Note: the PDK is modified. The flow below ran on ASAP7 with modified .lib files, in which the cells' delays, pin capacitances and power were randomly rescaled. The results are therefore not those of the original ASAP7. The other PDK files (.lef, .gds, wire RC) are unchanged.

--- config.mk ---
export PLATFORM = asap7
export DESIGN_NAME = jk_encoder
export DESIGN_NICKNAME = d
export VERILOG_FILES = /design/src/rtl/jk_encoder.sv
export SDC_FILE = /design/constraint.sdc
export NUM_CORES = 1
export LEC_CHECK = 0
export ABC_AREA = 1
export BUFFER_PORTS_ARGS = -buffer_cell BUFx2_ASAP7_75t_R
export CAP_MARGIN = 20
export CORE_AREA = 1 1 6.2 6.4
export CORNER = WC
export DETAILED_ROUTE_END_ITERATION = 6
export DIE_AREA = 0 0 7.2 7.4
export PLACE_DENSITY = 0.85
export SYNTH_ARGS = -nofsm -noshare
export SYNTH_HDL_FRONTEND = slang
export SYNTH_SLANG_ARGS = --single-unit
export TNS_END_PERCENT = 100
export WC_NLDM_LIB_FILES = /design/modified/asap7sc7p5t_AO_RVT_SS_nldm_211120.lib /design/modified/asap7sc7p5t_INVBUF_RVT_SS_nldm_220122.lib /design/modified/asap7sc7p5t_OA_RVT_SS_nldm_211120.lib /design/modified/asap7sc7p5t_SIMPLE_RVT_SS_nldm_211120.lib /design/modified/asap7sc7p5t_SEQ_RVT_SS_nldm_220123.lib
--- constraint.sdc ---
# times in ps, capacitances in fF
create_clock -name clk48 -period 566 [get_ports clk48]
set_input_delay 84.9 -clock clk48 [delete_from_list [all_inputs] [get_ports clk48]]
set_output_delay 84.9 -clock clk48 [all_outputs]
set_load 2 [all_outputs]
--- src/rtl/jk_encoder.sv ---
// USB full-speed line transmitter: SYNC, NRZI payload, optional bit stuffing, EOP.
// Define JK_ENCODER_STUFF_EN to enable bit stuffing (required on a real bus).
module jk_encoder #(
  parameter int CLKS_PER_BIT = 4
) (
  input  logic clk48,
  input  logic reset,
  input  logic tx_start,
  input  logic bit_in,
  input  logic bit_valid,
  input  logic bit_last,
  output logic bit_ready,
  output logic dp,
  output logic dn,
  output logic oe,
  output logic tx_busy,
  output logic underrun
);
  localparam int PW = (CLKS_PER_BIT > 1) ? $clog2(CLKS_PER_BIT) : 1;

  typedef enum logic [1:0] {S_IDLE, S_SYNC, S_PAYLOAD, S_EOP} state_t;
  typedef enum logic [1:0] {N_DATA, N_STUFF, N_EOP} next_t;

  state_t        r_state;
  next_t         r_next;
  logic [PW-1:0] r_phase;
  logic [2:0]    r_bitcnt;
  logic          r_last;
  logic          r_dp, r_dn, r_oe, r_busy, r_ready;

  logic       w_wrap, w_pre_wrap, w_data_slot, w_stuff_due, w_sync_dp;
  logic [2:0] w_sync_idx;

  assign w_wrap      = (r_phase == PW'(CLKS_PER_BIT - 1));
  assign w_pre_wrap  = (r_phase == PW'(CLKS_PER_BIT - 2));
  // The 8th SYNC period and every payload data period end by consuming a bit.
  assign w_data_slot = ((r_state == S_SYNC) && (r_bitcnt == 3'd7)) ||
                       ((r_state == S_PAYLOAD) && (r_next == N_DATA));
  assign w_sync_idx  = r_bitcnt + 3'd1;
  assign w_sync_dp   = w_sync_idx[0] & (w_sync_idx != 3'd7);

`ifdef JK_ENCODER_STUFF_EN
  logic [2:0] r_ones;
  logic [2:0] w_ones_nxt;

  assign w_ones_nxt  = bit_in ? r_ones + 3'd1 : 3'd0;
  assign w_stuff_due = (w_ones_nxt == 3'd6);

  always_ff @(posedge clk48) begin
    if (!reset) begin
      r_ones <= 3'd0;
    end else if ((r_state == S_IDLE) && tx_start) begin
      r_ones <= 3'd0;
    end else if (w_wrap && w_data_slot && bit_valid) begin
      r_ones <= w_ones_nxt;
    end else if (w_wrap && (r_state == S_PAYLOAD) && (r_next == N_STUFF)) begin
      r_ones <= 3'd0;
    end
  end
`else
  assign w_stuff_due = 1'b0;
`endif

  always_ff @(posedge clk48) begin
    if (!reset) begin
      r_state  <= S_IDLE;
      r_next   <= N_DATA;
      r_phase  <= '0;
      r_bitcnt <= 3'd0;
      r_last   <= 1'b0;
      r_dp     <= 1'b1;
      r_dn     <= 1'b0;
      r_oe     <= 1'b0;
      r_busy   <= 1'b0;
      r_ready  <= 1'b0;
    end else begin
      r_ready <= 1'b0;
      if (r_state == S_IDLE) begin
        if (tx_start) begin
          r_state  <= S_SYNC;
          r_next   <= N_DATA;
          r_phase  <= '0;
          r_bitcnt <= 3'd0;
          r_last   <= 1'b0;
          r_dp     <= 1'b0;
          r_dn     <= 1'b1;
          r_oe     <= 1'b1;
          r_busy   <= 1'b1;
        end
      end else begin
        r_phase <= w_wrap ? '0 : r_phase + PW'(1);
        r_ready <= w_pre_wrap && w_data_slot;
        if (w_wrap) begin
          if (w_data_slot) begin
            if (bit_valid) begin
              // NRZI: a 0 toggles the line, a 1 holds it.
              r_state <= S_PAYLOAD;
              r_last  <= bit_last;
              if (!bit_in) begin
                r_dp <= ~r_dp;
                r_dn <= r_dp;
              end
              r_next <= w_stuff_due ? N_STUFF : (bit_last ? N_EOP : N_DATA);
            end else begin
              r_state  <= S_EOP;
              r_bitcnt <= 3'd0;
              r_dp     <= 1'b0;
              r_dn     <= 1'b0;
            end
          end else begin
            case (r_state)
              S_SYNC: begin
                r_bitcnt <= w_sync_idx;
                r_dp     <= w_sync_dp;
                r_dn     <= ~w_sync_dp;
              end
              S_PAYLOAD: begin
                if (r_next == N_STUFF) begin
                  r_dp   <= ~r_dp;
                  r_dn   <= r_dp;
                  r_next <= r_last ? N_EOP : N_DATA;
                end else begin
                  r_state  <= S_EOP;
                  r_bitcnt <= 3'd0;
                  r_dp     <= 1'b0;
                  r_dn     <= 1'b0;
                end
              end
              default: begin
                // EOP: SE0, SE0, J, then release the pads.
                if (r_bitcnt == 3'd2) begin
                  r_state <= S_IDLE;
                  r_dp    <= 1'b1;
                  r_dn    <= 1'b0;
                  r_oe    <= 1'b0;
                  r_busy  <= 1'b0;
                end else begin
                  r_bitcnt <= r_bitcnt + 3'd1;
                  if (r_bitcnt == 3'd1) begin
                    r_dp <= 1'b1;
                    r_dn <= 1'b0;
                  end
                end
              end
            endcase
          end
        end
      end
    end
  end

  assign bit_ready = r_ready;
  assign dp        = r_dp;
  assign dn        = r_dn;
  assign oe        = r_oe;
  assign tx_busy   = r_busy;
  // Flags the missing bit in the same clock as the strobe it failed to answer.
  assign underrun  = r_ready & ~bit_valid;

endmodule

--- asap7_excerpts/config.mk ---
# Some lines of asap7/config.mk
# A value set with ?= is a default, which the design's own settings replace.
export DONT_USE_CELLS          = *x1p*_ASAP7* *xp*_ASAP7*
export DONT_USE_CELLS          += SDF* ICG*
export PLACE_DENSITY ?= 0.60
export MIN_ROUTING_LAYER       ?= M2
export MIN_CLK_ROUTING_LAYER   ?= M4
export MAX_ROUTING_LAYER       ?= M7
--- asap7_excerpts/tech.lef ---
# Some lines of asap7/lef/asap7_tech_1x_201209.lef
LAYER M2
  TYPE ROUTING ;
  DIRECTION HORIZONTAL ;
  WIDTH 0.018 ;
  PITCH 0.045 0.036 ;
END M2
LAYER M3
  TYPE ROUTING ;
  DIRECTION VERTICAL ;
  PITCH 0.036 ;
  WIDTH 0.018 ;
END M3
LAYER M4
  TYPE ROUTING ;
  DIRECTION HORIZONTAL ;
  PITCH 0.048 ;
  WIDTH 0.024 ;
END M4
LAYER M5
  TYPE ROUTING ;
  DIRECTION VERTICAL ;
  PITCH 0.048 ;
  WIDTH 0.024 ;
END M5
LAYER M6
  TYPE ROUTING ;
  DIRECTION HORIZONTAL ;
  PITCH 0.064 ;
  WIDTH 0.032 ;
END M6
LAYER M7
  TYPE ROUTING ;
  DIRECTION VERTICAL ;
  PITCH 0.064 ;
  WIDTH 0.032 ;
  TYPE ROUTING ;
  DIRECTION VERTICAL ;
END M7
# Some lines of asap7/lef/asap7sc7p5t_28_R_1x_220121a.lef
SITE asap7sc7p5t
  CLASS CORE ;
  SIZE 0.054 BY 0.270 ;
END asap7sc7p5t
--- asap7_excerpts/setRC.tcl ---
# Some lines of asap7/setRC.tcl
# Resistance in kohm and capacitance in fF, per um of wire. Final timing uses extracted values instead.
set_layer_rc -layer M2 -resistance 4.62311E-02 -capacitance 1.84542E-01
set_layer_rc -layer M3 -resistance 3.63251E-02 -capacitance 1.53955E-01
set_layer_rc -layer M4 -resistance 2.03083E-02 -capacitance 1.89434E-01
set_layer_rc -layer M5 -resistance 1.93005E-02 -capacitance 1.71593E-01
set_layer_rc -layer M6 -resistance 1.18619E-02 -capacitance 1.76146E-01
set_layer_rc -layer M7 -resistance 1.25311E-02 -capacitance 1.47030E-01
set_wire_rc -signal -resistance 3.23151E-02 -capacitance 1.73323E-01
set_wire_rc -clock -resistance 5.13971E-02 -capacitance 1.44549E-01
--- asap7_excerpts/modified/cells.lib ---
/* Modified .lib (not the original ASAP7 values) */
/* Excerpt of the modified library that the flow read. Cells: for some kinds of gate, the type with
   the most total area after synthesis of the first run. Some cells of the worst setup path after
   layout of the first run are included. Delay tables are given for some arcs of that path, cut to
   the rows and columns near its slews and loads. The other tables are samples, cut to their first
   index points. All files have the units and conditions of the first. Everything else is left out.
   */
/* /design/modified/asap7sc7p5t_AO_RVT_SS_nldm_211120.lib (modified) */
library (asap7sc7p5t_AO_RVT_SS_nldm_211120) {
  delay_model : table_lookup;
  capacitive_load_unit (1,ff);
  leakage_power_unit : "1pW";
  time_unit : "1ps";
  voltage_unit : "1V";
  nom_voltage : 0.63;
  lu_table_template (delay_template_7x7_x1) {
    variable_1 : input_net_transition;
    variable_2 : total_output_net_capacitance;
  }
  cell (AOI21x1_ASAP7_75t_R) {
    area : 0.11664;
    leakage_power () {
      value : 1193.79;
    }
    pin (Y) {
      direction : output;
      function : "(!A1 * !B) + (!A2 * !B)";
      max_capacitance : 23.04;
      timing () {
        related_pin : "A1";
        timing_sense : negative_unate;
        timing_type : combinational;
        cell_rise (delay_template_7x7_x1) {
          index_1 ("5, 10");
          index_2 ("0.36, 0.72");
          values ( \
            "20.7165, 24.9446", \
            "22.7614, 27.0203" \
          );
        }
      }
    }
    pin (A1) {
      direction : input;
      capacitance : 0.977977;
    }
    pin (A2) {
      direction : input;
      capacitance : 0.841084;
    }
    pin (B) {
      direction : input;
      capacitance : 1.01303;
    }
  }
}
/* /design/modified/asap7sc7p5t_INVBUF_RVT_SS_nldm_220122.lib (modified) */
library (asap7sc7p5t_INVBUF_RVT_SS_nldm_211120) {
  lu_table_template (delay_template_7x7_x1) {
    variable_1 : input_net_transition;
    variable_2 : total_output_net_capacitance;
  }
  cell (BUFx12f_ASAP7_75t_R) {
    area : 0.26244;
    leakage_power () {
      value : 11768;
    }
    pin (Y) {
      direction : output;
      function : "A";
      max_capacitance : 368.64;
      timing () {
        related_pin : "A";
        timing_sense : positive_unate;
        timing_type : combinational;
        cell_rise (delay_template_7x7_x1) {
          index_1 ("5, 10, 20");
          index_2 ("5.76, 11.52, 23.04");
          values ( \
            "36.8159, 43.746, 55.9615", \
            "40.1648, 47.0969, 59.3051", \
            "46.5668, 53.4538, 65.704" \
          );
        }
      }
    }
    pin (A) {
      direction : input;
      capacitance : 2.24106;
    }
  }
  cell (INVx1_ASAP7_75t_R) {
    area : 0.04374;
    leakage_power () {
      value : 792.017;
    }
    pin (Y) {
      direction : output;
      function : "!A";
      max_capacitance : 46.08;
    }
    pin (A) {
      direction : input;
      capacitance : 0.700307;
    }
  }
  cell (INVx2_ASAP7_75t_R) {
    area : 0.05832;
    pin (Y) {
      direction : output;
      function : "!A";
      max_capacitance : 92.16;
      timing () {
        related_pin : "A";
        timing_sense : negative_unate;
        timing_type : combinational;
        cell_rise (delay_template_7x7_x1) {
          index_1 ("40, 80");
          index_2 ("1.44, 2.88");
          values ( \
            "28.8467, 39.3248", \
            "38.1083, 52.6247" \
          );
        }
      }
    }
    pin (A) {
      direction : input;
      capacitance : 1.34233;
    }
  }
}
/* /design/modified/asap7sc7p5t_OA_RVT_SS_nldm_211120.lib (modified) */
library (asap7sc7p5t_OA_RVT_SS_nldm_211120) {
  lu_table_template (delay_template_7x7_x1) {
    variable_1 : input_net_transition;
    variable_2 : total_output_net_capacitance;
  }
  power_lut_template (power_template_7x7_x1) {
    variable_1 : input_transition_time;
    variable_2 : total_output_net_capacitance;
  }
  cell (OAI21x1_ASAP7_75t_R) {
    area : 0.11664;
    leakage_power () {
      value : 2081.04;
    }
    pin (Y) {
      direction : output;
      function : "(!A1 * !A2) + (!B)";
      max_capacitance : 46.08;
      timing () {
        related_pin : "A2";
        timing_sense : negative_unate;
        timing_type : combinational;
        cell_fall (delay_template_7x7_x1) {
          index_1 ("20, 40");
          index_2 ("0.72, 1.44, 2.88");
          values ( \
            "16.1141, 19.71, 26.4947", \
            "20.3963, 24.5474, 32.1703" \
          );
        }
      }
      internal_power () {
        related_pin : "B";
        when : "(!A1 * A2)";
        rise_power (power_template_7x7_x1) {
          index_1 ("5, 10, 20");
          index_2 ("0.72, 1.44, 2.88");
          values ( \
            "0.39047, 0.395355, 0.399642", \
            "0.383529, 0.388404, 0.395316", \
            "0.374169, 0.380736, 0.385342" \
          );
        }
      }
    }
    pin (A1) {
      direction : input;
      capacitance : 1.24417;
    }
    pin (A2) {
      direction : input;
      capacitance : 1.05798;
    }
    pin (B) {
      direction : input;
      capacitance : 1.41275;
    }
  }
}
/* /design/modified/asap7sc7p5t_SIMPLE_RVT_SS_nldm_211120.lib (modified) */
library (asap7sc7p5t_SIMPLE_RVT_SS_nldm_211120) {
  lu_table_template (delay_template_7x7_x1) {
    variable_1 : input_net_transition;
    variable_2 : total_output_net_capacitance;
  }
  power_lut_template (power_template_7x7_x1) {
    variable_1 : input_transition_time;
    variable_2 : total_output_net_capacitance;
  }
  cell (AND2x2_ASAP7_75t_R) {
    area : 0.08748;
    leakage_power () {
      value : 1806.77;
    }
    pin (Y) {
      direction : output;
      function : "(A * B)";
      max_capacitance : 92.16;
      timing () {
        related_pin : "A";
        timing_sense : positive_unate;
        timing_type : combinational;
        cell_rise (delay_template_7x7_x1) {
          index_1 ("5, 10");
          index_2 ("1.44, 2.88, 5.76");
          values ( \
            "53.5467, 64.2834, 83.194", \
            "56.2451, 66.9765, 85.9003" \
          );
        }
      }
    }
    pin (A) {
      direction : input;
      capacitance : 0.384847;
    }
    pin (B) {
      direction : input;
      capacitance : 0.421734;
    }
  }
  cell (NAND2x1_ASAP7_75t_R) {
    area : 0.08748;
    leakage_power () {
      value : 928.109;
    }
    pin (Y) {
      direction : output;
      function : "(!A) + (!B)";
      max_capacitance : 46.08;
    }
    pin (A) {
      direction : input;
      capacitance : 0.998891;
    }
    pin (B) {
      direction : input;
      capacitance : 0.9984;
    }
  }
  cell (NAND2x2_ASAP7_75t_R) {
    area : 0.1458;
    pin (Y) {
      direction : output;
      function : "(!A) + (!B)";
      max_capacitance : 92.16;
      timing () {
        related_pin : "B";
        timing_sense : negative_unate;
        timing_type : combinational;
        cell_rise (delay_template_7x7_x1) {
          index_1 ("40, 80, 160, 320");
          index_2 ("1.44, 2.88, 5.76");
          values ( \
            "32.1109, 40.8169, 54.489", \
            "42.8211, 54.5123, 72.9279", \
            "57.351, 73.6245, 98.9541", \
            "78.4304, 99.5575, 134.081" \
          );
        }
      }
    }
    pin (A) {
      direction : input;
      capacitance : 1.93452;
    }
    pin (B) {
      direction : input;
      capacitance : 2.06383;
    }
  }
  cell (NOR2x1_ASAP7_75t_R) {
    area : 0.08748;
    leakage_power () {
      value : 1109.07;
    }
    pin (Y) {
      direction : output;
      function : "(!A * !B)";
      max_capacitance : 46.08;
      internal_power () {
        related_pin : "B";
        rise_power (power_template_7x7_x1) {
          index_1 ("5, 10");
          index_2 ("0.72, 1.44, 2.88");
          values ( \
            "0.200551, 0.203469, 0.205072", \
            "0.195173, 0.198675, 0.201603" \
          );
        }
      }
    }
    pin (A) {
      direction : input;
      capacitance : 0.864989;
    }
    pin (B) {
      direction : input;
      capacitance : 0.879202;
    }
  }
  cell (NOR2x2_ASAP7_75t_R) {
    area : 0.1458;
    pin (Y) {
      direction : output;
      function : "(!A * !B)";
      max_capacitance : 92.16;
      timing () {
        related_pin : "A";
        timing_sense : negative_unate;
        timing_type : combinational;
        cell_rise (delay_template_7x7_x1) {
          index_1 ("20, 40, 80, 160");
          index_2 ("1.44, 2.88");
          values ( \
            "20.5565, 25.9078", \
            "24.7809, 31.1025", \
            "29.8972, 37.9367", \
            "34.9656, 45.6929" \
          );
        }
      }
    }
    pin (A) {
      direction : input;
      capacitance : 1.66532;
    }
    pin (B) {
      direction : input;
      capacitance : 1.77304;
    }
  }
  cell (XNOR2x2_ASAP7_75t_R) {
    area : 0.16038;
    leakage_power () {
      value : 2525.57;
    }
    pin (Y) {
      direction : output;
      function : "(A * B) + (!A * !B)";
      max_capacitance : 92.16;
      timing () {
        related_pin : "A";
        timing_sense : positive_unate;
        timing_type : combinational;
        when : "B";
        cell_rise (delay_template_7x7_x1) {
          index_1 ("5, 10");
          index_2 ("1.44, 2.88, 5.76");
          values ( \
            "36.093, 42.754, 54.263", \
            "37.5909, 44.2542, 55.7644" \
          );
        }
      }
    }
    pin (A) {
      direction : input;
      capacitance : 1.10067;
    }
    pin (B) {
      direction : input;
      capacitance : 1.04773;
    }
  }
}
/* /design/modified/asap7sc7p5t_SEQ_RVT_SS_nldm_220123.lib (modified) */
library (asap7sc7p5t_SEQ_RVT_SS_nldm_220123) {
  lu_table_template (delay_template_7x7) {
    variable_1 : input_net_transition;
    variable_2 : total_output_net_capacitance;
  }
  power_lut_template (passive_power_template_7x1) {
    variable_1 : input_transition_time;
  }
  cell (DFFHQNx1_ASAP7_75t_R) {
    area : 0.2916;
    leakage_power () {
      value : 2707.49;
    }
    pin (QN) {
      direction : output;
      function : "IQN";
      max_capacitance : 46.08;
    }
    pin (CLK) {
      direction : input;
      capacitance : 0.451104;
      internal_power () {
        when : "(!D * !QN)";
        fall_power (passive_power_template_7x1) {
          index_1 ("5, 10, 20");
          values ( \
            "0.428737, 0.426739, 0.422847" \
          );
        }
      }
    }
    pin (D) {
      direction : input;
      capacitance : 0.529973;
    }
    ff (IQN,IQNN) {
      clocked_on : "CLK";
      next_state : "!D";
    }
  }
  cell (DFFHQNx2_ASAP7_75t_R) {
    area : 0.30618;
    pin (QN) {
      direction : output;
      function : "IQN";
      max_capacitance : 92.16;
      timing () {
        related_pin : "CLK";
        timing_sense : non_unate;
        timing_type : rising_edge;
        cell_fall (delay_template_7x7) {
          index_1 ("20, 40, 80");
          index_2 ("5.76, 11.52");
          values ( \
            "171.273, 202.117", \
            "181.339, 212.191", \
            "196.922, 227.775" \
          );
        }
      }
    }
    pin (CLK) {
      direction : input;
      capacitance : 0.452652;
    }
    pin (D) {
      direction : input;
      capacitance : 0.530331;
    }
    ff (IQN,IQNN) {
      clocked_on : "CLK";
      next_state : "!D";
    }
  }
}
The following results are with the modified .lib, not the original.
# Word-level counts from Yosys, hierarchy flattened
# Index checks and enable logic that the tools add are counted.
[word_totals]
reg_bits = 14
input_bits = 6
[op_classes]
n_addsub = 2
n_eq_ne = 18
n_mux = 56
bitwise = 6
reduce_logical = 22
[op_table]
columns = ["cell", "n"]
rows = [
  ["2-bit two-way mux", 17],
  ["1-bit two-way mux", 28],
  ["3-bit two-way mux", 7],
  ["5-bit AND reduction", 4],
  ["3-bit by 2-bit inequality test with 1-bit output, second input constant", 3],
  ["4-bit AND reduction", 2],
  ["2-bit nonzero test", 4],
  ["2-bit == test, second input constant", 3],
  ["3-bit case mux with 2 select lines", 1],
  ["3-bit nonzero test", 2],
  ["6-bit nonzero test", 1],
  ["5-bit inequality test, second input constant", 1],
  ["2-bit by 1-bit == test with 1-bit output, second input constant", 2],
  ["2-bit zero test", 2],
  ["2-bit by 1-bit inequality test with 1-bit output, second input constant", 2],
  ["4-bit by 3-bit inequality test with 1-bit output, second input constant", 1],
  ["4-bit inequality test, second input constant", 1],
  ["1-bit inverter", 4],
  ["1-bit case mux with 2 select lines", 2],
  ["2-bit case mux with 2 select lines", 1],
  ["4-bit nonzero test", 1],
  ["2-bit OR reduction", 2],
  ["3-bit by 1-bit adder with 3-bit output, second input constant", 1],
  ["3-bit by 1-bit == test with 1-bit output, second input constant", 1],
  ["other kinds (8)", 11],
]

# Longest topological paths before layout
# Gate-level depths: netlist of the first run.
[depth]
ltp_word = 8
ltp_mapped = 10
mapped_depth_nobuf = 9

# Worst setup path before layout of the first run
# No wires, ideal clock.
[synth_path]
path_type = "register -> register"
start = "register r_state[1]"
end = "register r_bitcnt[2]"
setup_time_ps = 43.7
arrival_ps = 545.8
t_required_ps = 522.3
slack_ps = -23.4
path_stages_with_launch = 10
synth_period_minus_slack_ps = 589.4
path_cell_list = "DFFHQNx1 NAND2x2 OAI21x1 INVx2 NOR2x2 NAND2x2 NOR2x2 INVx2 OAI21x1 NOR2x2"
[synth_between]
elab_chain_cells = 6
word_cells_on_any_way = 16
[synth_lines]
columns = ["element", "line_no", "source"]
rows = [
  ["from (decl)", "24", "state_t r_state;"],
  ["from (signal assigned)", "66", "r_state <= S_IDLE;"],
  ["from (signal assigned)", "80", "r_state <= S_SYNC;"],
  ["from (signal assigned)", "97", "r_state <= S_PAYLOAD;"],
  ["branches (longest 6 deep; another with 5-bit inequality test)", "n/a", ""],
  ["to (signal assigned)", "113", "r_bitcnt <= w_sync_idx;"],
  ["to (signal assigned)", "138", "r_bitcnt <= r_bitcnt + 3'd1;"],
  ["to (decl)", "27", "logic [2:0] r_bitcnt;"],
]
# Parallel ways; which one is timed is not known. The select of a mux whose other input is x is not followed.
# A chain may end at the register's enable or synchronous reset.

# Final worst setup path of the first run
[layout_path]
start = "register r_state[0]"
end = "register r_bitcnt[2]"
# Same word-level chain as after synthesis.

# The excerpt's cells in the synthesized netlist of the first run
[synth_cells_by_type]
columns = ["cell_type", "n", "area_um2"]
rows = [
  ["DFFHQNx1", 12, 3.499],
  ["NOR2x1", 24, 2.100],
  ["OAI21x1", 16, 1.866],
  ["NOR2x2", 5, 0.729],
  ["INVx1", 16, 0.700],
  ["NAND2x1", 5, 0.437],
  ["NAND2x2", 3, 0.437],
  ["BUFx12f", 1, 0.262],
  ["AOI21x1", 2, 0.233],
  ["AND2x2", 2, 0.175],
  ["INVx2", 3, 0.175],
  ["XNOR2x2", 1, 0.160],
  ["types not in the excerpt (10)", 22, 2.231],
  ["total", 112, 13.005],
]

# Slew, load and delay along the final worst setup path of the first run
# Extracted parasitics: loads include the wires, and delays are computed at the effective capacitance, not at the whole load.
[layout_launch]
path_type = "register -> register"
launch_clock_arrival_ps = 111.3
[layout_path_arcs]
columns = ["cell_type", "arc", "edge_in_out", "wire_delay_in_ps", "in_slew_ps", "load_fF", "cell_delay_ps", "out_arrival_ps"]
rows = [
  ["DFFHQNx2", "CLK->QN", "rise->fall", 0.0, 56.5, 8.46, 201.9, 313.1],
  ["NAND2x2", "B->Y", "fall->rise", 0.9, 117.4, 3.90, 70.9, 385.0],
  ["OAI21x1", "B->Y", "rise->fall", 0.4, 83.7, 2.24, 43.1, 428.5],
  ["INVx2", "A->Y", "fall->rise", 0.2, 47.8, 1.84, 33.7, 462.4],
  ["NOR2x2", "B->Y", "rise->fall", 0.1, 40.0, 4.66, 34.8, 497.3],
  ["NAND2x2", "B->Y", "fall->rise", 0.5, 46.7, 1.85, 36.5, 534.3],
  ["NOR2x2", "B->Y", "rise->fall", 0.2, 45.8, 6.05, 41.2, 575.6],
  ["INVx3", "A->Y", "fall->rise", 0.7, 50.3, 2.46, 33.3, 609.7],
  ["OAI21x1", "A2->Y", "rise->fall", 0.2, 39.2, 1.74, 25.9, 635.7],
  ["NOR2x2", "A->Y", "fall->rise", 0.1, 62.3, 0.58, 23.3, 659.2],
]
[layout_capture]
arrival_ps = 659.2
t_required_ps = 655.8
slack_ps = -3.4

The following results are with the modified .lib, not the original.
==> results of run 1 <==
## placed cells by master (no fill, tap or decap), drive strengths merged
master	Yosys	final
BUF	4	36
NOR2	29	29
INV	23	23
OAI21	16	16
DFFHQN	12	12
OA21	8	8
NAND2	8	8
NOR3	2	2
AO21	2	2
AND2	2	2
AOI21	2	2
XNOR2	1	1
OAI22	1	1
AND4	1	1
AND3	1	1
## metrics by stage
stage	area [sq um]	util (%)
after floorplan	13.03	-
after global placement	15.86	60.28
after detailed placement	15.86	60.28
after CTS	16.33	62.05
after global routing	16.42	62.38
final	16.42	62.38
## kinds of logic (layout without fill, tap and decap cells)
group	count (synthesis)	in the layout
buffers and inverters	27	59
DFF	12	12
AOI/OAI and AO/OA	29	29
and+or+nand+nor	43	43
xor gates and xnor gates	1	1
## registers in the layout (all words and copies together), names as in the netlist
| signal | cells |
|---|---|
| dp | 1 |
| r_phase | 2 |
| dn | 1 |
| r_next | 1 |
| r_bitcnt | 3 |
| tx_busy | 1 |
| r_state | 2 |
| bit_ready | 1 |
## cells in the mapped netlist (all sizes together)
cell type / n
OAI22: 1
DFFHQN: 12
OAI21: 16
BUF: 4
AOI21: 2
AND4: 1
AO21: 2
OA21: 8
NAND2: 8
NOR3: 2
AND3: 1
INV: 23
AND2: 2
NOR2: 29
XNOR2: 1
## worst max path at each step
stage	to	slack, ps
after global routing	r_bitcnt[2]	-27
final	r_bitcnt[2]	-3
after global placement	r_bitcnt[2]	-27
after detailed placement	r_bitcnt[2]	-36
after CTS	r_bitcnt[2]	-7
after floorplan	r_bitcnt[2]	-11
## worst max-delay path, stage by stage, from the launching register on
cell      delay, ps
DFFHQNx2        202
NAND2x2          71
OAI21x1          43
INVx2            34
NOR2x2           35
NAND2x2          36
NOR2x2           41
INVx3            33
OAI21x1          26
NOR2x2           23
## metal layers
metal / wire [um] / global-route usage [%] / up-vias
M4: 12 / 1.516 / 9
M1: - / - / 407
M5: 12 / 3.856 / 0
M3: 108 / 11.63 / 33
M6: 0 / 0 / 0
M2: 81 / 11.34 / 498
M7: 0 / 0 / -
## where the power goes
group          total, mW  switching [mW]  internal, mW
Combinational      0.103          0.0526        0.0501
Clock             0.0123         0.00669       0.00558
Sequential        0.0364         0.00735        0.0290
Total              0.152          0.0666        0.0847
## repair_timing
action,CTS,global route
setup endpoints to repair,11,11
gates resized for setup,4,0
setup buffers,1,1
pin swaps,4,2
## final cells by class
type | count | share of cell area (%)
multi-input combinational | 73 | 47.42
clock buffer | 4 | 1.776
inverter | 23 | 7.549
timing repair buffer | 32 | 15.01
tap | 38 | 6.750
sequential | 12 | 21.49
==> results.py, run 1 <==
metrics = {
    "yosys": {
        "syn-cell-area_sq_um": 13.01,
        "synthAdderAreaFrac_pct": 0,
        "ys_seq_elements": 12,
        "synth_cell_types": 22,
        "syn_area_per_cell_sq_um": 0.1161,
        "netlist_instances": 112,
        "synth_warnings": 1,
        "synth_top_cell_by_area": "DFFHQNx1",
        "synth_area_leaders": "DFFHQNx1 (27%), NOR2x1 (16%), OAI21x1 (14%)",
        "synth-compound-area-share_pct": 24.89,
        "synth-simple-area-share_pct": 33.74,
        "synth-xor-area-share_pct": 1.233,
        "yosysSeqAreaShare_pct": 26.91,
        "synth_comb_area_leader": "simple AND/OR/NAND/NOR gates",
        "synth_nets": 118,
        "netlist.area_leader.share_pct": 26.91,
    },
    "clock_tree": {
        "cts_tree": "built",
        "cts_buffers": 3,
        "cts.path.max_buffers": 2,
        "clk_latency_ps": 118,
        "path_clk_slew_ps": 70,
        "cts_root_buf": "BUFx2",
        "cts_max_level": 1,
        "hold_buffers": 0,
        "cts.sinks": 12,
    },
    "route": {
        "drtPass1Iterations": 2,
        "drt_iter0_markers": 6,
        "dr_total_vias": 947,
        "routedWlPerCell_um": 1.176,
        "drcViolationCount": 0,
        "wl_um": 214,
        "avgViaCountPerCell": 5.203,
        "drtAntennaViolNets": 0,
    },
    "cells_and_area": {
        "areaGrowthSynthToFinish_pct": 26.24,
        "multi_input_area_sq_um": 7.786,
        "post_layout_nonfiller_instances": 182,
        "fin_nets": 151,
        "drive_above_1_share_pct": 44.44,
        "ff_latch_area_sq_um": 3.528,
        "antenna-diode-count": 0,
        "fillers": 139,
    },
    "sta": {
        "hold_viol": 0,
        "finalSetupViolCount": 2,
        "rsz0062_at_grt": "true",
        "fin_setup_tns_ps": -6.116,
        "worst_pin_slew_ps": 190.2,
        "slew_headroom_pct": 40.57,
        "period_share_pct": 100.6,
        "whs_ps": 45.10,
        "fmax_mhz": 1756,
        "maxSlewViolCount": 0,
        "finClkSkew_ps": 13.00,
        "setup_ws_ps": -3.427,
        "final.min_clock_period_ps": 569.4,
    },
    "floorplan": {
        "die_x_um": 7.200,
        "die_height_um": 7.400,
        "die-area_sq_um": 53.28,
        "fp-row-count": 19,
        "core_sq_um": 26.32,
        "initial_utilization_pct": 49.42,
        "ios": 12,
    },
    "grt": {
        "grt_max_degree": 13,
        "grt_pass1_vias": 967,
        "grt_overflow": 0,
        "grt_first_pass_wirelength_um": 375,
        "grt_usage_pct": 5.767,
    },
    "critical_path": {
        "reg2reg_depth": 9,
        "cp_max_fo": 5,
        "critPathCaptureType": "register",
        "reg2reg_slack_ps": -3,
        "cp-start-kind": "register",
        "crit_arrival_ps": 659,
        "required_ps": 656,
        "regToRegStartpoint": "r_state[0]",
        "crit_start": "r_state[0]",
        "path_class": "reg -> reg",
        "r2r_end": "r_bitcnt[2]",
    },
    "placement": {
        "globalplace.congestion": 0.4772,
        "dp.cells": 176,
        "dp_hpwl_um": 179.6,
        "place_ws_ps": -35.74,
        "place.port_buffers": 11,
    },
    "hold_path": {
        "hold_path_depth": 4,
        "hold_end": "r_next[1]",
        "hp-start": "bit_last",
        "min_path_type": "in -> reg",
    },
    "pwr": {
        "p_total_mw": 0.1515,
        "power_density_nw_per_um2": 9229,
        "leakagePower_nw": 185.6,
        "vdd_drop_max_uv": 4068,
    },
    "run_status": {
        "violations": "negative setup slack",
        "outcome": "complete, but fails checks",
    },
    "job": {
        "cap_viol_max_count": 0,
    },
}
No activity file was read; power rests on OpenSTA's default activity.
==> inputs of run 2 (changes only) <==
SETUP_SLACK_MARGIN = 10.0   (was unset)
The following results are with the modified .lib, not the original.
==> results.py, run 2 (synthesis gave the netlist of run 1 again) <==
metrics = {
    "run_status": {
        "outcome": "complete, but fails checks",
        "violations": "negative setup slack",
    },
    "critical_path": {
        "crit_arrival_ps": 659,
        "crit_path_top_delay_cell": "DFFHQNx2",
        "cp_num_buf_inv": 2,
        "cp_cell_sequence": "BUFx6f, NOR2x1, NAND2x1, NAND2x2, NOR2x2, INVx3, OAI21x1, NOR2x2",
        "required_ps": 656,
        "cpMostUsedCell": "NOR2x2",
        "cp_slowest_stage_delay_ps": 202,
        "cp_max_fo": 5,
        "path_class": "reg -> reg",
        "cp-start-kind": "register",
        "critPathCaptureType": "register",
        "critPathTopFamily": "flip-flops",
        "reg2reg_slack_ps": -3,
    },
    "sta": {
        "fmax_mhz": 1758,
        "final.min_clock_period_ps": 568.8,
        "rsz0062_at_grt": "true",
        "maxSlewViolCount": 0,
        "worst_pin_slew_ps": 190.2,
        "finalSetupViolCount": 2,
        "whs_ps": 45.10,
        "finClkSkew_ps": 12.50,
        "hold_viol": 0,
        "fin_setup_tns_ps": -4.955,
        "slew_headroom_pct": 40.56,
        "period_share_pct": 100.5,
        "setup_ws_ps": -2.824,
    },
    "pwr": {
        "power_density_nw_per_um2": 9240,
        "vdd_drop_max_uv": 4069,
        "leakagePower_nw": 185.6,
    },
    "cells_and_area": {
        "layout_commonest_cell": "BUFx2",
        "largestRegisters": "r_bitcnt (3), r_phase (2), r_state (2)",
        "antenna-diode-count": 0,
        "drive_above_1_share_pct": 44.44,
        "largest_reg_flops": 3,
        "fin_nets": 151,
        "postLayoutCoreUtil_pct": 62.38,
        "post_layout_nonfiller_instances": 182,
        "regMostFlops": "r_bitcnt",
        "areaGrowthSynthToFinish_pct": 26.24,
        "layout_common_cells": "BUFx2 (31), NOR2x1 (24), INVx1 (16), OAI21x1 (16), DFFHQNx1 (10)",
        "fillers": 139,
    },
    "route": {
        "route.m3.wl_um": 108,
        "drtPass1Iterations": 2,
        "drcViolationCount": 0,
        "avgViaCountPerCell": 5.225,
        "routedWlPerCell_um": 1.176,
        "drt_iter0_markers": 4,
        "wl_um": 214,
        "wl_m4_um": 12,
        "wl_m2_um": 81,
        "drtAntennaViolNets": 0,
        "dr_total_vias": 951,
    },
    "clock_tree": {
        "cts_max_level": 1,
        "clk_latency_ps": 118,
        "cts_root_buf": "BUFx2",
        "path_clk_slew_ps": 70,
        "cts_buffers": 3,
        "cts.path.max_buffers": 2,
        "cts.sinks": 12,
        "cts_tree": "built",
    },
    "floorplan": {
        "die-area_sq_um": 53.28,
        "die_height_um": 7.400,
        "initial_utilization_pct": 49.42,
        "fp-row-count": 19,
        "core_sq_um": 26.32,
        "ios": 12,
        "die_x_um": 7.200,
    },
    "grt": {
        "grt_pass1_vias": 967,
        "grt_first_pass_wirelength_um": 375,
        "grt_max_degree": 13,
        "grt_usage_pct": 5.767,
        "grt_overflow": 0,
    },
    "placement": {
        "place.port_buffers": 11,
        "globalplace.congestion": 0.4772,
        "dp.cells": 176,
        "dp_hpwl_um": 179.6,
    },
    "hold_path": {
        "min_path_type": "in -> reg",
    },
    "job": {
        "cap_viol_max_count": 0,
    },
}
run 2: cell counts in the layout (fill, tap and decap cells not counted):
No cell type changed its count.
run 2: final cells by class:
| cell class | count | area [sq um] | share of cell area, % |
|---|---|---|---|
| clock buffer | 4 | 0.2916 | 1.776 |
| inverter | 23 | 1.239 | 7.549 |
| multi-input combinational | 73 | 7.786 | 47.42 |
| sequential | 12 | 3.528 | 21.49 |
| tap | 38 | 1.108 | 6.750 |
| timing repair buffer | 32 | 2.464 | 15.01 |
run 2: worst register-to-register path: stages (launching register included):
cell,delay (ps)
DFFHQNx2,202
BUFx6f,90
NOR2x1,39
NAND2x1,47
NAND2x2,44
NOR2x2,41
INVx3,34
OAI21x1,26
NOR2x2,23
run 2: repair_timing:
item / CTS / global route
endpoints found under the setup margin: 12 / 11
hold buffers: 0 / 0
setup buffers: 1 / 1
resized for setup: 4 / 0
pin swaps: 6 / 1
run 2: path summary, 6_finish.rpt:
kind                       to  cells past startpoint        from
setup / recovery  r_bitcnt[2]                      8  r_state[0]
hold / removal      r_next[1]                      4    bit_last
setup reg to reg  r_bitcnt[2]                      8  r_state[0]
hold reg to reg            dn                      3          dn
run 2: power by group:
group,internal (mW),switching (mW)
Sequential,0.0290,0.00735
Combinational,0.0502,0.0526
Clock,0.00558,0.00675
Total,0.0848,0.0667
run 2: routing by layer:
metal | vias to the layer above | track usage [%] | part of all wire, %
M1 | 407 | - | -
M2 | 502 | 11.34 | 38
M3 | 33 | 11.63 | 50
M4 | 9 | 1.516 | 5.6
M5 | 0 | 3.856 | 5.6
M6 | 0 | 0 | 0
M7 | - | 0 | 0
run 2: metrics by stage:
stage,area (sq um),worst slack (ps),power (mW)
floorplan,13.03,-11.39,0.1190
global placement,15.86,-27.23,0.1352
detailed placement,15.86,-35.74,0.1369
CTS,16.33,-6.290,0.1505
global route,16.42,-26.08,0.1578
finish,16.42,-2.824,0.1517
==> inputs of run 3 (changes only) <==
CELL_PAD_IN_SITES_DETAIL_PLACEMENT = 0   (was unset)
CELL_PAD_IN_SITES_GLOBAL_PLACEMENT = 1   (was unset)
CORE_AREA = 1 1 6.9 7.1   (was 1 1 6.2 6.4)
DIE_AREA = 0 0 7.9 8.1   (was 0 0 7.2 7.4)
The following results are with the modified .lib, not the original.
==> results.py, run 3 (synthesis gave the netlist of run 1 again) <==
metrics = {
    "sta": {
        "fmax_mhz": 1707,
        "fin_setup_tns_ps": -58.59,
        "maxSlewViolCount": 0,
        "final.min_clock_period_ps": 585.9,
        "rsz0062_at_grt": "true",
        "setup_ws_ps": -19.94,
        "slew_headroom_pct": 39.06,
        "finalSetupViolCount": 4,
        "period_share_pct": 103.5,
        "worst_pin_slew_ps": 195.0,
        "finClkSkew_ps": 9.371,
        "hold_viol": 0,
    },
    "pwr": {
        "switchingPower_mw": 0.06671,
        "power_density_nw_per_um2": 9170,
        "pwr-share-seq_pct": 23.8,
        "leakagePower_nw": 185.1,
        "combPwrFrac_pct": 67.9,
        "vdd_drop_max_uv": 4351,
        "p_clk_share_pct": 8.3,
        "p_int_mw": 0.08472,
        "p_total_mw": 0.1516,
        "p_sw_share_pct": 44.00,
    },
    "clock_tree": {
        "cts_buffers": 3,
        "cts_root_buf": "BUFx2",
        "cts.sinks": 12,
        "path_clk_slew_ps": 68,
        "cts.path.max_buffers": 2,
        "cts_max_level": 1,
        "cts_tree": "built",
        "clk_latency_ps": 117,
    },
    "cells_and_area": {
        "fin_nets": 150,
        "largestRegisters": "r_bitcnt (3), r_phase (2), r_state (2)",
        "largest_reg_flops": 3,
        "drive_above_1_share_pct": 44.06,
        "postLayoutCoreUtil_pct": 47.73,
        "regMostFlops": "r_bitcnt",
        "fillers": 183,
        "post_layout_nonfiller_instances": 187,
        "areaGrowthSynthToFinish_pct": 27.13,
        "antenna-diode-count": 0,
        "layout_common_cells": "BUFx2 (29), NOR2x1 (24), INVx1 (16), OAI21x1 (16), DFFHQNx1 (10)",
        "layout_commonest_cell": "BUFx2",
    },
    "hold_path": {
        "min_path_type": "in -> reg",
        "hold_path_depth": 4,
    },
    "route": {
        "routedWlPerCell_um": 1.134,
        "drcViolationCount": 0,
        "dr_total_vias": 931,
        "wl_um": 212,
        "drt_iter0_markers": 10,
        "drtAntennaViolNets": 0,
        "avgViaCountPerCell": 4.979,
        "drtPass1Iterations": 2,
    },
    "grt": {
        "grt_first_pass_wirelength_um": 393,
        "grt_max_degree": 13,
        "grt_usage_pct": 4.860,
        "grt_overflow": 0,
        "grt_pass1_vias": 963,
    },
    "critical_path": {
        "required_ps": 653,
        "cp-start-kind": "register",
        "cpMostUsedCell": "NOR2x2",
        "cp_num_buf_inv": 2,
        "cp_num_cells": 8,
        "critPathTopFamily": "flip-flops",
        "cp_slowest_stage_delay_ps": 202,
        "cp_cell_sequence": "BUFx3, NOR2x1, NAND2x1, NAND2x2, NOR2x2, INVx3, OAI21x1, NOR2x2",
        "path_class": "reg -> reg",
        "cp_max_fo": 5,
        "critPathCaptureType": "register",
        "reg2reg_depth": 8,
        "crit_arrival_ps": 673,
        "crit_path_top_delay_cell": "DFFHQNx2",
    },
    "floorplan": {
        "core_sq_um": 34.64,
        "initial_utilization_pct": 37.54,
        "die_height_um": 8.100,
        "ios": 12,
        "die_x_um": 7.900,
        "fp-row-count": 22,
        "die-area_sq_um": 63.99,
    },
    "placement": {
        "globalplace.congestion": 0.4580,
        "place.port_buffers": 11,
        "dp.cells": 180,
        "dp_hpwl_um": 175.3,
    },
    "run_status": {
        "violations": "negative setup slack",
        "outcome": "complete, but fails checks",
    },
    "job": {
        "cap_viol_max_count": 0,
    },
}
run 3: routing by layer:
| metal | up-vias | routed length [um] | track usage [%] |
|---|---|---|---|
| M1 | 405 | - | - |
| M2 | 488 | 82 | 10.49 |
| M3 | 28 | 106 | 9.475 |
| M4 | 10 | 15 | 2.019 |
| M5 | 0 | 7 | 1.846 |
| M6 | 0 | 0 | 0 |
| M7 | - | 0 | 0 |
run 3: power groups by stage:
| stage | Clock [mW] | Combinational, mW | Sequential, mW |
|---|---|---|---|
| 6_report | 0.0126 | 0.103 | 0.0361 |
| 5_1_grt | 0.0135 | 0.108 | 0.0366 |
| 4_1_cts | 0.0128 | 0.102 | 0.0362 |
| 3_5_place_dp | 0 | 0.0981 | 0.0371 |
| 3_3_place_gp | 0 | 0.0973 | 0.0368 |
| 2_1_floorplan | 0 | 0.0831 | 0.0360 |
run 3: layout make-up:
class / instances / area (sq um) / share of cell area, %
Clock buffer: 4 / 0.2916 / 1.764
Inverter: 23 / 1.239 / 7.496
Multi-Input combinational cell: 73 / 7.786 / 47.09
Sequential cell: 12 / 3.528 / 21.34
Tap cell: 44 / 1.283 / 7.760
Timing Repair Buffer: 31 / 2.406 / 14.55
run 3: worst paths after layout:
path / startpoint / to / slack (ps)
min reg2reg: r_next[1] / r_next[1] / 155
max: r_state[0] / r_bitcnt[2] / -20
min: bit_last / r_next[1] / 48
max reg2reg: r_state[0] / r_bitcnt[2] / -20
run 3: tightest hold or removal path, cell delays in order:
cell,delay (ps)
BUFx2,41
INVx1,24
NOR3x1,24
OA21x2,39
run 3: stage by stage:
| stage | cell area [sq um] | hold slack, ps | setup WS (ps) |
|---|---|---|---|
| final | 16.53 | 48.20 | -19.94 |
| after global routing | 16.53 | 49.05 | -31.40 |
| after CTS | 16.48 | 49.41 | -16.05 |
| after detailed placement | 15.89 | 154.7 | -38.76 |
| after global placement | 15.89 | 155.0 | -28.04 |
| after floorplan | 13.03 | 128.0 | -11.39 |
run 3: repair_timing:
| action | 4_1_cts | 5_1_grt |
|---|---|---|
| pin swaps | 4 | 0 |
| endpoints found under the setup margin | 10 | 12 |
| resized for setup | 3 | 1 |
| hold buffers | 0 | 0 |
| setup buffers | 3 | 0 |
